==> src/rtl/display_tx_ctrl.sv <==
// display_tx_ctrl
//   Drives the terminal display's single character-input port. Two requesters
//   share it: the CPU TX holding register and a text-injection FIFO, served
//   round-robin. Also runs screen-clear, holding disp_clr_o for whole frames.
// Ports
//   sys_clock, reset          clock, asynchronous active-high reset
//   pixel_clken_i, cpu_clken_i clock enables; the display samples when both are high
//   cpu_we_i/cpu_data_i       CPU write into the holding register
//   cpu_ready_o               holding register empty and not clearing (PB7)
//   inj_valid_i/inj_data_i    injection stream; push = inj_valid_i & inj_ready_o
//   inj_ready_o               FIFO not full and not clearing
//   clr_req_i                 clear request level; rising edge acts
//   vsync_i                   frame start on rising edge
//   disp_ready_i              display ready
//   disp_address_o, disp_w_en_o, disp_din_o, disp_clr_o   display interface
//   busy_o                    presenting a character or clearing
module display_tx_ctrl #(
  parameter int FIFO_AW    = 4,
  parameter int CLR_FRAMES = 2
) (
  input  logic       sys_clock,
  input  logic       reset,
  input  logic       pixel_clken_i,
  input  logic       cpu_clken_i,
  input  logic       cpu_we_i,
  input  logic [7:0] cpu_data_i,
  output logic       cpu_ready_o,
  input  logic       inj_valid_i,
  input  logic [7:0] inj_data_i,
  output logic       inj_ready_o,
  input  logic       clr_req_i,
  input  logic       vsync_i,
  input  logic       disp_ready_i,
  output logic       disp_address_o,
  output logic       disp_w_en_o,
  output logic [7:0] disp_din_o,
  output logic       disp_clr_o,
  output logic       busy_o
);

  localparam int FRM_W = $clog2(CLR_FRAMES + 2);
  localparam logic [FRM_W-1:0]   FRM_LOAD = FRM_W'(CLR_FRAMES + 1);
  localparam logic [FRM_W-1:0]   FRM_ONE  = FRM_W'(1);
  localparam logic [FIFO_AW:0]   FULL_CNT = (FIFO_AW + 1)'(2 ** FIFO_AW);
  localparam logic [FIFO_AW:0]   CNT_ONE  = (FIFO_AW + 1)'(1);
  localparam logic [FIFO_AW-1:0] PTR_ONE  = FIFO_AW'(1);

  typedef enum logic [1:0] {ST_IDLE, ST_PRESENT, ST_CLEAR} state_t;

  state_t           state_q, state_d;
  logic [7:0]       hold_q;
  logic             hold_vld_q, hold_vld_d;
  logic [7:0]       din_q, din_d;
  logic             sel_q, sel_d;     // 1: FIFO is the source being presented
  logic             prio_q, prio_d;   // 1: FIFO wins a tie
  logic             clr_pend_q, clr_pend_d;
  logic [FRM_W-1:0] frm_q, frm_d;
  logic [2:0]       clr_sync_q;
  logic             vs_q;

  logic [7:0]         mem [2**FIFO_AW];
  logic [FIFO_AW-1:0] wr_ptr_q, rd_ptr_q;
  logic [FIFO_AW:0]   cnt_q;

  logic clr_edge, vs_rise, accept, cpu_wr, push, pop, flush, fifo_ne, fifo_pick;

  assign clr_edge  = clr_sync_q[1] & ~clr_sync_q[2];
  assign vs_rise   = pixel_clken_i & vsync_i & ~vs_q;
  assign fifo_ne   = (cnt_q != '0);
  assign fifo_pick = (hold_vld_q & fifo_ne) ? prio_q : fifo_ne;
  assign accept    = pixel_clken_i & cpu_clken_i & disp_w_en_o & disp_ready_i;
  assign cpu_wr    = cpu_clken_i & cpu_we_i & cpu_ready_o;
  assign push      = inj_valid_i & inj_ready_o;

  assign cpu_ready_o    = ~hold_vld_q & (state_q != ST_CLEAR);
  assign inj_ready_o    = (cnt_q != FULL_CNT) & (state_q != ST_CLEAR);
  assign disp_w_en_o    = (state_q == ST_PRESENT);
  assign disp_address_o = ~disp_w_en_o;
  assign disp_din_o     = din_q;
  assign disp_clr_o     = (state_q == ST_CLEAR);
  assign busy_o         = disp_w_en_o | disp_clr_o;

  always_comb begin
    state_d    = state_q;
    din_d      = din_q;
    sel_d      = sel_q;
    prio_d     = prio_q;
    frm_d      = frm_q;
    pop        = 1'b0;
    flush      = 1'b0;
    clr_pend_d = clr_pend_q | (clr_edge & (state_q != ST_CLEAR));
    case (state_q)
      ST_IDLE, ST_PRESENT: begin
        if (clr_pend_q) begin
          // A pending clear beats any accept: the presented char is dropped.
          state_d    = ST_CLEAR;
          flush      = 1'b1;
          clr_pend_d = 1'b0;
          frm_d      = FRM_LOAD;
        end else if (state_q == ST_IDLE) begin
          if (hold_vld_q | fifo_ne) begin
            sel_d   = fifo_pick;
            din_d   = fifo_pick ? mem[rd_ptr_q] : hold_q;
            state_d = ST_PRESENT;
          end
        end else if (accept) begin
          pop     = 1'b1;
          prio_d  = ~prio_q;
          state_d = ST_IDLE;
        end
      end
      ST_CLEAR: begin
        // Exiting on edge CLR_FRAMES+1 guarantees CLR_FRAMES complete frames
        // regardless of where in a frame the clear began.
        if (clr_edge) begin
          frm_d = FRM_LOAD;
        end else if (vs_rise) begin
          frm_d = frm_q - FRM_ONE;
          if (frm_q == FRM_ONE) state_d = ST_IDLE;
        end
      end
      default: state_d = ST_IDLE;
    endcase
  end

  always_comb begin
    hold_vld_d = hold_vld_q;
    if (flush)             hold_vld_d = 1'b0;
    else if (cpu_wr)       hold_vld_d = 1'b1;
    else if (pop & ~sel_q) hold_vld_d = 1'b0;
  end

  always_ff @(posedge sys_clock or posedge reset) begin
    if (reset) begin
      state_q    <= ST_IDLE;
      hold_q     <= '0;
      hold_vld_q <= 1'b0;
      din_q      <= '0;
      sel_q      <= 1'b0;
      prio_q     <= 1'b0;
      clr_pend_q <= 1'b0;
      frm_q      <= '0;
      clr_sync_q <= '0;
      vs_q       <= 1'b0;
    end else begin
      state_q    <= state_d;
      hold_vld_q <= hold_vld_d;
      din_q      <= din_d;
      sel_q      <= sel_d;
      prio_q     <= prio_d;
      clr_pend_q <= clr_pend_d;
      frm_q      <= frm_d;
      clr_sync_q <= {clr_sync_q[1:0], clr_req_i};
      if (cpu_wr)        hold_q <= cpu_data_i;
      if (pixel_clken_i) vs_q   <= vsync_i;
    end
  end

  always_ff @(posedge sys_clock or posedge reset) begin
    if (reset) begin
      wr_ptr_q <= '0;
      rd_ptr_q <= '0;
      cnt_q    <= '0;
    end else if (flush) begin
      wr_ptr_q <= '0;
      rd_ptr_q <= '0;
      cnt_q    <= '0;
    end else begin
      if (push)        wr_ptr_q <= wr_ptr_q + PTR_ONE;
      if (pop & sel_q) rd_ptr_q <= rd_ptr_q + PTR_ONE;
      case ({push, pop & sel_q})
        2'b10:   cnt_q <= cnt_q + CNT_ONE;
        2'b01:   cnt_q <= cnt_q - CNT_ONE;
        default: cnt_q <= cnt_q;
      endcase
    end
  end

  always_ff @(posedge sys_clock) begin
    if (push) mem[wr_ptr_q] <= inj_data_i;
  end

endmodule

==> config.mk <==
export PLATFORM = asap7
export DESIGN_NAME = display_tx_ctrl
export DESIGN_NICKNAME = d
export VERILOG_FILES = /design/src/rtl/display_tx_ctrl.sv
export SDC_FILE = /design/constraint.sdc
export NUM_CORES = 1
export LEC_CHECK = 0
export ABC_CLOCK_PERIOD_IN_PS = 1100
export BUFFER_PORTS_ARGS = -buffer_cell BUFx2_ASAP7_75t_R
export CORE_MARGIN = 1.5
export CORE_UTILIZATION = 30
export CORNER = WC
export DETAILED_ROUTE_END_ITERATION = 16
export MAX_ROUTING_LAYER = M5
export PLACE_DENSITY = 0.58
export SYNTH_ARGS = -nofsm -noshare
export SYNTH_HDL_FRONTEND = slang
export SYNTH_SLANG_ARGS = --single-unit
==> constraint.sdc <==
# times in ps, capacitances in fF
create_clock -name sys_clock -period 1100 [get_ports sys_clock]
set_clock_uncertainty 20 [all_clocks]
set_input_delay 110 -clock sys_clock [delete_from_list [all_inputs] [get_ports sys_clock]]
set_output_delay 110 -clock sys_clock [all_outputs]
set_load 2 [all_outputs]
Word level (Yosys, flattened, before mapping)
Memories as Yosys holds them, arrays and structs flattened.
Index checks and enable logic that the tools add are counted.

word-level totals
  register bits after elaboration = 41
  word-level logic and storage cells = 104
  output and inout bits = 14
  bits of input ports = 25
  memories = 1
  bits in writable memories = 128
  latch bits = 0
  ROM bits = 0

memories
  name  depth  width  rd ports  clocked after memory_dff  write ports  line  source
  mem   16     8      1         0                         1            61    logic [7:0] mem [2**FIFO_AW];

cells by class
  divide/modulo/power cells = 0
  magnitude comparators = 0
  reduce and logical (&&, ||, !) cells = 12
  mux-type cells = 33
  multiply operators = 0
  bitwise logic cells = 26
  add/subtract/negate cells = 5
  eq/ne operators = 14
  shift-type cells = 0

operator list
  operator                                                            number
  2-bit two-way mux                                                   10
  4-bit two-way mux                                                   4
  1-bit AND                                                           15
  1-bit two-way mux                                                   14
  5-bit one-hot mux with 2 select lines                               1
  4-bit by 1-bit adder with 4-bit output, second input constant       2
  8-bit two-way mux                                                   1
  4-bit != test, second input constant                                2
  1-bit inverter                                                      8
  2-bit one-hot mux with 2 select lines                               2
  4-bit AND reduction                                                 2
  2-bit by 1-bit == test with 1-bit output, second input constant     3
  2-bit != test, second input constant                                3
  2-bit nonzero test                                                  3
  3-bit nonzero test                                                  2
  5-bit by 1-bit adder with 5-bit output, second input constant       1
  5-bit two-way mux                                                   1
  5-bit != test, second input constant                                1
  5-bit AND reduction                                                 1
  5-bit nonzero test                                                  1
  5-bit by 1-bit subtractor with 5-bit output, second input constant  1
  2-bit == test, second input constant                                2
  2-bit by 1-bit != test with 1-bit output, second input constant     2
  3-bit by 1-bit != test with 1-bit output, second input constant     1
  5 further kinds                                                     7

Logic depth before layout (Yosys ltp)
Gate-level depths: netlist of the first run.

  depth after elaboration = 11
  depth in mapped cells = 12

Worst setup path before layout of the first run
OpenSTA, ideal clock, no wires.

  path kind = reg2reg
  start = register state_q[0]
  end = register cnt_q[3]
  required time = 1045.9 ps
  library setup time = 34.1 ps
  setup slack = 489.1 ps
  cell stages (with the launch flop) = 10
  arrival = 556.8 ps
  period minus slack after synthesis = 610.9 ps
  path through = DFFASRHQNx1 > INVx1 > AND5x1 > NAND2x1 > FAx1 > INVx1 > FAx1 > AND5x1 > OA21x2 > OA21x2

on the way
  word-level cells in the longest chain between the ends = 11
  elaborated cells between the ends (all ways) = 19
  classes of those cells = eq/ne (4); mux (7); bitwise (5); reduce/logical (3)

RTL lines
  what                                                                              line    source
  start, declared                                                                   50      state_t state_q, state_d;
  start signal, assigned                                                            146     state_q <= state_d;
  2-bit by 1-bit == test with 1-bit output                                          77, 92
  1-bit AND (2 in series)                                                           71      assign accept = pixel_clken_i & cpu_clken_i & disp_w_en_o & disp_ready_i;
  1-bit two-way mux                                                                 106     end else if (accept) begin
  1-bit two-way mux                                                                 100     end else if (state_q == ST_IDLE) begin
  1-bit two-way mux                                                                 94      if (clr_pend_q) begin
  1-bit two-way mux                                                                 92      case (state_q)
  1-bit AND                                                                         171     case ({push, pop & sel_q})
  2-bit by 1-bit == test with 1-bit output / 2-bit == test (equally long branches)  171
  5-bit one-hot mux with 2 select lines                                             171
  5-bit two-way mux                                                                 164     end else if (flush) begin
  end signal, assigned                                                              172     2'b10: cnt_q <= cnt_q + CNT_ONE;
  end signal, assigned                                                              173     2'b01: cnt_q <= cnt_q - CNT_ONE;
  end signal, assigned                                                              174     default: cnt_q <= cnt_q;
  end, declared                                                                     63      logic [FIFO_AW:0] cnt_q;

Several ways; a longest one is shown, not always the timed one.
A chain may end at the register's enable or synchronous reset.

Worst setup path after layout of the first run
Ends and elaborated chain as after synthesis.

==> flow_summary.json, run 1 <==
{
  "setup_violations": 0,
  "dr_wl_m4_um": 145,
  "postSynthCellCount": 847,
  "area_growth_syn_to_layout_pct": 8.55,
  "r2r_slack_ps": 429,
  "cts_setup_buffers": 0,
  "worst_ir_drop_vdd_uv": 1240,
  "hold_violations": 0,
  "drtAntennaViolNets": 0,
  "initial_core_util_pct": 30.3,
  "simple_gate_fraction_of_synth_area_pct": 23.5,
  "timing.critical_path.from": "state_q[0]",
  "grt-ovfl-total": 0,
  "synth_top_cell_by_area": "DFFHQNx1_ASAP7_75t_R",
  "cell_type_of_the_slowest_stage_on_the_worst_timing_path": "DFFASRHQNx1_ASAP7_75t_R",
  "clock_sink_count": 169,
  "maximum_number_of_pins_on_one_net_before_global_route_repair": 69,
  "worst_skew_pair.late_latency_ps": 128,
  "final_period_minus_worst_setup_slack_ps": 671,
  "total_power_uw": 593,
  "mean_post_synth_cell_area_sq_um": 0.140,
  "die-area_sq_um": 523,
  "route.detailed.wl_per_inst_um": 2.23,
  "yosys_register_bits": 169,
  "area_share_of_fa_ha_maj_cells_after_synthesis_pct": 0.345,
  "crit_path_cell_chain": "INVx1, AND5x1, NAND2x1, FAx1, INVx1, FAx1, AND5x1, OA21x2, OA21x2",
  "grt_pass1_wl_um": 3590,
  "floorplan.die.height_um": 22.9,
  "required_worst_endpoint_ps": 1173,
  "drive_above_1_share_pct": 31.0,
  "cts_inserted_buffers": 17,
  "critical_path.max_fanout": 7,
  "post-route-drc-count": 0,
  "grt_pass1_vias": 6374,
  "io_buffers": 38,
  "worst-endpoint-arrival_ps": 744,
  "synth_comb_area_leader": "compound AO/OA/AOI/OAI gates",
  "synth_top_cells_by_area": "DFFHQNx1_ASAP7_75t_R, DFFASRHQNx1_ASAP7_75t_R, AO21x1_ASAP7_75t_R",
  "detailed_routing_iterations_pass_1": 3,
  "floorplan.die.width_um": 22.9,
  "slowest_delay_ps": 121,
  "gr-usage-m3_pct": 9.11,
  "slew_of_the_pin_with_the_lowest_slew_margin_ps": 271,
  "synth.yosys.warnings": 1,
  "mappedNetlistArea_sq_um": 118,
  "r2r_cells": 9,
  "io-pin-count": 39,
  "grt_usage_pct": 7.03,
  "wl_m3_um": 995,
  "design.core.area_sq_um": 391,
  "vias_per_cell": 7.11,
  "post_synth_num_cell_types": 37,
  "num-nets-final": 920,
  "detailedPlacementHpwl_um": 1490,
  "ys_dominant_reg_cell": "DFFHQNx1_ASAP7_75t_R",
  "netlist.area_leader.share_pct": 31.5,
  "cts.root.buffer_cell": "BUFx4_ASAP7_75t_R",
  "maxSlewHeadroom_pct": 15.4,
  "async_flop_share_pct": 24.3,
  "worstHoldPathType": "primary input to async pin",
  "rsz_0062_raised_after_global_routing": "false",
  "route.final.wire_length_um": 2350,
  "globalRoutem4Util_pct": 1.42,
  "synth.yosys.seq_area_share_pct": 44.7,
  "grt_util_m2_pct": 15.0,
  "m2_length_um": 1180,
  "gr-max-usage-layer": "M2",
  "clock.fmax_mhz": 1490,
  "synth-compound-area-share_pct": 24.2,
  "tns_ps": 0,
  "reg2reg_to": "cnt_q[3]",
  "insertedDiodeCount": 0,
  "final.period_utilization_pct": 61.0,
  "floorplan.rows": 73,
  "finalMaxSlewViolations": 0,
  "power_density_mw_per_mm2": 4620,
  "post_synth_xor_area_fraction_pct": 0.948,
  "static_power_due_to_leakage_uw": 1.43,
  "detailroute.via_count": 7481,
  "drv.max_cap_violation_count": 0,
  "critical_path_type": "flop to flop",
  "outcome": "finished, final reports clean",
  "cts_tree": "done",
  "setup.worst_path.start_class": "flop",
  "globalplace.congestion": 0.584,
  "cts-root-to-sink-buffers": 2,
  "rr_startpoint": "state_q[0]",
  "htreeDepth": 4,
  "endpoint_kind": "flop",
  "worst_setup_hold_path_clk_slew_ps": 26,
  "drtIter0Drc": 143,
  "fillCellCount": 1741
}
## power by group
part | switching [uW] | internal (uW) | leakage (uW) | total, uW
Combinational | 88.2 | 119 | 0.806 | 208
Sequential | 35.6 | 221 | 0.519 | 257
Clock | 57.1 | 71.1 | 0.108 | 128
Total | 181 | 411 | 1.43 | 593
## sequential cells by signal (all words and copies together) (netlist names)
| signal | flops |
|---|---|
| cnt_q | 5 |
| clr_pend_q | 1 |
| sel_q | 1 |
| state_q | 2 |
| prio_q | 1 |
| mem | 128 |
| vs_q | 1 |
| frm_q | 2 |
| hold_vld_q | 1 |
| hold_q | 8 |
| clr_sync_q | 3 |
| rd_ptr_q | 4 |
| wr_ptr_q | 4 |
| disp_din_o | 8 |
## synth_stat cells, types with 2 or more instances
cell type and number:
AOI22x1_ASAP7_75t_R 19, NAND2x1_ASAP7_75t_R 79, OR3x1_ASAP7_75t_R 8, BUFx2_ASAP7_75t_R 39, NOR2x1_ASAP7_75t_R 69, AND3x1_ASAP7_75t_R 27, AND5x2_ASAP7_75t_R 2, OA21x2_ASAP7_75t_R 79
BUFx4f_ASAP7_75t_R 4, OA211x2_ASAP7_75t_R 11, OAI21x1_ASAP7_75t_R 5, NOR3x1_ASAP7_75t_R 10, AO22x1_ASAP7_75t_R 16, DFFHQNx1_ASAP7_75t_R 128, NAND2x2_ASAP7_75t_R 2, INVx1_ASAP7_75t_R 30
OR5x1_ASAP7_75t_R 7, BUFx6f_ASAP7_75t_R 4, OR2x2_ASAP7_75t_R 9, AND5x1_ASAP7_75t_R 3, XNOR2x2_ASAP7_75t_R 6, BUFx3_ASAP7_75t_R 18, NAND3x1_ASAP7_75t_R 4, FAx1_ASAP7_75t_R 2
DFFASRHQNx1_ASAP7_75t_R 41, AOI21x1_ASAP7_75t_R 8, AO21x1_ASAP7_75t_R 125, AND4x1_ASAP7_75t_R 2, AND2x2_ASAP7_75t_R 73, OA31x2_ASAP7_75t_R 8, BUFx12f_ASAP7_75t_R 2, AO221x1_ASAP7_75t_R 2
## final cells by class
type,count,area (sq um),area share [%]
multi-input cells,578,58.0,45.1
flip-flops and latches,169,52.9,41.1
clock buffers,24,4.59,3.57
well taps,146,4.26,3.31
repair buffers,54,4.01,3.12
tie cells,41,1.79,1.40
inverters,32,1.52,1.18
clock inverters,8,1.46,1.13
## per-stage QoR
stage / setup WS, ps / hold WS [ps] / area, sq um / util [%] / std cells
after floorplan: 489 / 47.2 / 120 / - / 887
after global placement: 440 / 50.7 / 122 / 31.1 / 1008
after detailed placement: 432 / 50.0 / 122 / 31.1 / 1008
after CTS: 438 / 10.6 / 129 / 32.9 / 1052
after global routing: 421 / 6.10 / 129 / 32.9 / 1052
final: 429 / 11.0 / 129 / 32.9 / 1052
## layer usage
metal  up-vias  share of wire (%)
M1        2922                  -
M2        4251                 50
M3         285                 42
M4          23                6.2
M5           0                1.0
M6           0                  0
M7           -                  0
## cell usage in the layout (no fill, tap or decap), types with 7 or more instances in the layout
master                   netlist  routed
NOR3x1_ASAP7_75t_R            10      10
OA211x2_ASAP7_75t_R           11      11
TIEHIx1_ASAP7_75t_R            1      41
AND3x1_ASAP7_75t_R            27      27
AO21x1_ASAP7_75t_R           125     125
AOI21x1_ASAP7_75t_R            8       8
OR2x2_ASAP7_75t_R              9       9
AND2x2_ASAP7_75t_R            73      73
OR3x1_ASAP7_75t_R              8       8
AOI22x1_ASAP7_75t_R           19      19
DFFHQNx1_ASAP7_75t_R         128     128
NOR2x1_ASAP7_75t_R            69      69
OA31x2_ASAP7_75t_R             8       8
OA21x2_ASAP7_75t_R            79      79
AO22x1_ASAP7_75t_R            16      16
OR5x1_ASAP7_75t_R              7       7
BUFx10_ASAP7_75t_R             0      18
NAND2x1_ASAP7_75t_R           79      79
INVx1_ASAP7_75t_R             30      28
BUFx2_ASAP7_75t_R             39      55
DFFASRHQNx1_ASAP7_75t_R       41      41
## repair_timing
action / in CTS / in global routing
hold buffers: 12 / 0
gates resized for setup: 0 / 0
hold endpoints to repair: 25 / 0
## how the worst max path moves through the flow
stage,slack [ps],depth (start not counted),to
floorplan,489,9,cnt_q[3]
global placement,440,10,cnt_q[3]
detailed placement,432,10,cnt_q[3]
CTS,438,9,cnt_q[3]
global route,421,9,cnt_q[3]
finish,429,9,cnt_q[3]
## cells by family (layout without fill, tap and decap cells)
family          Yosys count  count (layout)
flops                   169             169
simple gates            296             296
buf+inv                  99             118
fa+ha+maj                 2               2
xor+xnor                  7               7
other cells               1              41
compound gates          273             273
## critical path, delay by kind of cell (launching register included)
| family | cells | cell delay (ps) |
|---|---|---|
| and+or+nand+nor | 3 | 241 |
| DFF | 1 | 121 |
| buffers and inverters | 2 | 97 |
| adders and majority gates | 2 | 88 |
| AOI/OAI and AO/OA | 2 | 68 |
Note: power is estimated with default switching activity, not from simulation.
==> inputs of run 2 (changes only) <==
- ABC_CLOCK_PERIOD_IN_PS: 1100 -> 574
- PLACE_DENSITY: 0.58 -> 0.6
- clock period: 1100 -> 574 ps (I/O delays scaled with it)
==> flow_summary.json, run 2 (synthesis results as in run 1) <==
{
  "drtIter0Drc": 153,
  "cts.root.buffer_cell": "BUFx4_ASAP7_75t_R",
  "crit_path_cell_chain": "AND4x1, AO221x1, NAND2x2, FAx1, INVx1, FAx1, AND5x1, OA21x2, OA21x2",
  "total_power_uw": 1180,
  "floorplan.die.width_um": 22.9,
  "top_register": "mem",
  "hold_violations": 0,
  "maxSlewHeadroom_pct": 26.2,
  "cts-root-to-sink-buffers": 2,
  "cell_type_of_the_slowest_stage_on_the_worst_timing_path": "DFFASRHQNx1_ASAP7_75t_R",
  "detailed_routing_iterations_pass_1": 4,
  "required_worst_endpoint_ps": 649,
  "critical_path_type": "flop to flop",
  "dpl-instance-area_sq_um": 124,
  "finalMaxSlewViolations": 0,
  "grt_pass1_vias": 6996,
  "critPathBufInv": 1,
  "most_common_library_cell_in_the_layout_ignoring_fill_and_taps": "DFFHQNx1_ASAP7_75t_R",
  "drive_above_1_share_pct": 35.8,
  "layout.cells.most_common_list": "DFFHQNx1_ASAP7_75t_R, AO21x1_ASAP7_75t_R, BUFx2_ASAP7_75t_R, OA21x2_ASAP7_75t_R, NAND2x1_ASAP7_75t_R",
  "power_density_mw_per_mm2": 8810,
  "grt_usage_pct": 7.27,
  "worst_skew_pair.late_latency_ps": 131,
  "detailedPlacementHpwl_um": 1540,
  "hold_buffers": 44,
  "route.detailed.wl_per_inst_um": 2.16,
  "globalplace.congestion": 0.621,
  "fillCellCount": 1718,
  "cts_tree": "done",
  "endpoint_kind": "flop",
  "clock_sink_count": 169,
  "postLayoutCellArea_sq_um": 134,
  "vias_per_cell": 6.90,
  "rsz_0062_raised_after_global_routing": "false",
  "setup_violations": 0,
  "clock.fmax_mhz": 1830,
  "worst-endpoint-arrival_ps": 622,
  "maximum_number_of_pins_on_one_net_before_global_route_repair": 52,
  "cts_setup_buffers": 0,
  "grt_pass1_wl_um": 3750,
  "grt-ovfl-total": 0,
  "num-nets-final": 983,
  "cts_inserted_buffers": 17,
  "final.period_utilization_pct": 95.4,
  "post-route-drc-count": 0,
  "route.final.wire_length_um": 2410,
  "io-pin-count": 39,
  "cts_resized": 0,
  "worst_setup_hold_path_clk_slew_ps": 26,
  "die-area_sq_um": 523,
  "floorplan.rows": 73,
  "initial_core_util_pct": 30.3,
  "flip_flop_count_of_the_largest_register_after_layout": 128,
  "design.core.area_sq_um": 391,
  "worstHoldPathType": "primary input to flop",
  "hold_slack_ps": 7.99,
  "static_power_due_to_leakage_uw": 1.54,
  "insertedDiodeCount": 0,
  "outcome": "finished, final reports clean",
  "critical-path-top-delay-family": "simple AND/OR/NAND/NOR gates",
  "multi_input_area_sq_um": 58.2,
  "drtAntennaViolNets": 0,
  "drv.max_cap_violation_count": 0,
  "floorplan.die.height_um": 22.9,
  "slowest_delay_ps": 89,
  "htreeDepth": 4,
  "detailroute.via_count": 7688,
  "io_buffers": 38,
  "seq_area_sq_um": 52.9,
  "final_period_minus_worst_setup_slack_ps": 547,
  "setup.worst_path.start_class": "flop",
  "worst_ir_drop_vdd_uv": 2610,
  "area_growth_syn_to_layout_pct": 13.2,
  "slew_of_the_pin_with_the_lowest_slew_margin_ps": 236,
  "critical_path.max_fanout": 4
}
## run 2: changes by cell type in the layout (fill, tap and decap cells not counted), sizes merged
cell and change:
BUF +63, CKINVDC -1, INV +1
## run 2: worst reg2reg max path: stages (launching register included)
cell and delay [ps]:
DFFASRHQNx1_ASAP7_75t_R 89, AND4x1_ASAP7_75t_R 66, AO221x1_ASAP7_75t_R 59, NAND2x2_ASAP7_75t_R 25, FAx1_ASAP7_75t_R 33, INVx1_ASAP7_75t_R 35
FAx1_ASAP7_75t_R 45, AND5x1_ASAP7_75t_R 74, OA21x2_ASAP7_75t_R 38, OA21x2_ASAP7_75t_R 29
## run 2: per-layer routing
metal | global-route usage, % | vias to the layer above | wire, um
M6 | - | 0 | 0
M1 | - | 3047 | -
M5 | 1.09 | 0 | 24
M3 | 9.73 | 306 | 1040
M4 | 1.60 | 20 | 187
M2 | 15.0 | 4315 | 1160
M7 | - | - | 0
## run 2: final timing paths
path	from	end	slack (ps)	cells past startpoint
max	cnt_q[1]	cnt_q[3]	27	9
min	inj_data_i[6]	mem[12][6]	8	3
max reg2reg	cnt_q[1]	cnt_q[3]	27	9
min reg2reg	clr_sync_q[0]	clr_sync_q[1]	49	1
max in group asynchronous	reset	disp_din_o[3]	364	5
min in group asynchronous	reset	clr_sync_q[0]	11	4
## run 2: through the flow
step / std cells / util, % / setup TNS [ps] / worst slack (ps)
after floorplan: 887 / - / -6.30 / -6.30
after global placement: 1039 / 31.8 / 0 / 30.6
after detailed placement: 1039 / 31.8 / 0 / 30.8
after CTS: 1115 / 34.3 / 0 / 23.6
after global routing: 1115 / 34.3 / 0 / 6.70
final: 1115 / 34.3 / 0 / 26.6
## run 2: where the power goes
part | switching (uW) | internal, uW | leakage (uW)
registers | 62.1 | 423 | 0.519
clock network | 110 | 159 | 0.123
logic | 182 | 242 | 0.900
## run 2: layout make-up
cell class	count	share of cell area [%]
Clock buffer	24	3.94
Clock inverter	8	0.881
Inverter	32	1.14
Multi-Input combinational cell	578	43.5
Sequential cell	169	39.5
Tap cell	146	3.18
Tie cell	41	1.34
Timing Repair Buffer	117	6.58
==> inputs of run 3 (changes only) <==
- BUFFER_PORTS_ARGS: -buffer_cell BUFx2_ASAP7_75t_R -> not set
- DONT_BUFFER_PORTS: not set -> 1
- PLACE_DENSITY: 0.6 -> 0.59
==> flow_summary.json, run 3 (synthesis results as in run 1) <==
{
  "post-route-drc-count": 0,
  "cts_inserted_buffers": 17,
  "cts_tree": "done",
  "rsz_0062_raised_after_global_routing": "false",
  "route.final.wire_length_um": 2420,
  "cts-root-to-sink-buffers": 2,
  "cts.root.buffer_cell": "BUFx4_ASAP7_75t_R",
  "endpoint_kind": "flop",
  "static_power_due_to_leakage_uw": 1.53,
  "worst_skew_pair.late_latency_ps": 130,
  "grt-ovfl-total": 0,
  "hold_buffers": 78,
  "maxSlewHeadroom_pct": 23.1,
  "grt_usage_pct": 7.35,
  "drtAntennaViolNets": 0,
  "detailed_routing_iterations_pass_1": 4,
  "clock_sink_count": 169,
  "vias_per_cell": 6.89,
  "flip_flop_count_of_the_largest_register_after_layout": 128,
  "setup_violations": 0,
  "detailedPlacementHpwl_um": 1580,
  "fin_cells": 1113,
  "cts_setup_buffers": 0,
  "cts_resized": 0,
  "grt_pass1_vias": 6813,
  "design.core.area_sq_um": 391,
  "route.detailed.wl_per_inst_um": 2.17,
  "clock.fmax_mhz": 1850,
  "cell_type_of_the_slowest_stage_on_the_worst_timing_path": "DFFASRHQNx1_ASAP7_75t_R",
  "htreeDepth": 4,
  "outcome": "finished, final reports clean",
  "fillCellCount": 1705,
  "slowest_delay_ps": 90,
  "worstHoldPathType": "primary input to async pin",
  "drv.max_cap_violation_count": 0,
  "initial_core_util_pct": 30.3,
  "power_density_mw_per_mm2": 8720,
  "final_period_minus_worst_setup_slack_ps": 539,
  "slew_of_the_pin_with_the_lowest_slew_margin_ps": 246,
  "hold_violations": 0,
  "die-area_sq_um": 523,
  "drtIter0Drc": 153,
  "critical_path_type": "flop to flop",
  "num-nets-final": 981,
  "globalplace.congestion": 0.632,
  "critical_path.max_fanout": 3,
  "detailroute.via_count": 7668,
  "finalMaxSlewViolations": 0,
  "worst_setup_hold_path_clk_slew_ps": 24,
  "dpl-instance-area_sq_um": 122,
  "maximum_number_of_pins_on_one_net_before_global_route_repair": 30,
  "postLayoutCellArea_sq_um": 134,
  "crit_path_cell_chain": "AND4x1, AO221x1, NAND2x2, FAx1, INVx1, FAx1, AND5x1, OA21x2, OA21x2",
  "required_worst_endpoint_ps": 651,
  "insertedDiodeCount": 0,
  "io_buffers": 0,
  "setup.worst_path.start_class": "flop",
  "floorplan.die.width_um": 22.9,
  "floorplan.die.height_um": 22.9,
  "most_common_library_cell_in_the_layout_ignoring_fill_and_taps": "DFFHQNx1_ASAP7_75t_R",
  "worst-endpoint-arrival_ps": 616,
  "grt_pass1_wl_um": 3750,
  "final.period_utilization_pct": 93.9,
  "place_inst": 1003,
  "area_growth_syn_to_layout_pct": 12.9,
  "layout.cells.most_common_list": "DFFHQNx1_ASAP7_75t_R, AO21x1_ASAP7_75t_R, BUFx2_ASAP7_75t_R, OA21x2_ASAP7_75t_R, NAND2x1_ASAP7_75t_R",
  "drive_above_1_share_pct": 35.7,
  "floorplan.rows": 73,
  "io-pin-count": 39,
  "top_register": "mem",
  "worst_ir_drop_vdd_uv": 3680
}
-- run 3: changes by cell type in the layout (fill, tap and decap cells not counted), sizes merged --
cell / before / now
INV: 38 / 36
BUF: 141 / 140
CKINVDC: 2 / 3
-- run 3: final timing paths --
path                            endpoint  cells after the start           from  slack (ps)
setup reg to reg                cnt_q[3]                      9       cnt_q[0]          35
max in group asynchronous  disp_din_o[6]                      5          reset         439
setup / recovery                cnt_q[3]                      9       cnt_q[0]          35
hold / removal                  frm_q[0]                      5          reset           4
hold reg to reg            clr_sync_q[1]                      1  clr_sync_q[0]          49
min in group sys_clock        mem[10][4]                      3  inj_data_i[4]           7
-- run 3: layout make-up --
cell class / instances / area (sq um) / area share [%]
inverter: 32 / 1.53 / 1.14
sequential: 169 / 52.9 / 39.5
clock buffer: 25 / 5.16 / 3.86
clock inverter: 7 / 1.36 / 1.01
tap: 146 / 4.26 / 3.18
multi-input combinational: 578 / 58.2 / 43.6
tie: 41 / 1.79 / 1.34
timing repair buffer: 115 / 8.50 / 6.36
-- run 3: metal layers --
metal  vias to the layer above  global-route usage, %  wire length (um)
M6                           0                      -                 0
M5                           0                  0.931                21
M1                        3043                      -                 -
M2                        4294                   15.4              1180
M7                           -                      -                 0
M4                          24                   1.96               186
M3                         307                   9.51              1030
-- run 3: per-stage QoR --
stage                     util, %  hold slack (ps)  total power, uW  setup TNS (ps)  worst slack, ps
after floorplan                 -             18.5              860           -6.30            -6.30
after global placement       31.1             18.8              891               0             45.7
after detailed placement     31.1             18.8              893               0             40.8
after CTS                    34.2            0.815             1170               0             36.5
after global routing         34.2           0.0580             1210               0             21.1
final                        34.2             4.37             1170               0             34.9
-- run 3: power breakdown --
part	switching, uW	total [uW]	internal, uW
Combinational	180	416	236
Clock	110	263	153
Sequential	63.0	487	423
-- run 3: critical path, delay by kind of cell (launching register included) --
family          cells  cell delay (ps)
simple gates        3              157
compound gates      3              123
flops               1               90
fa+ha+maj           2               81
buf+inv             1               36
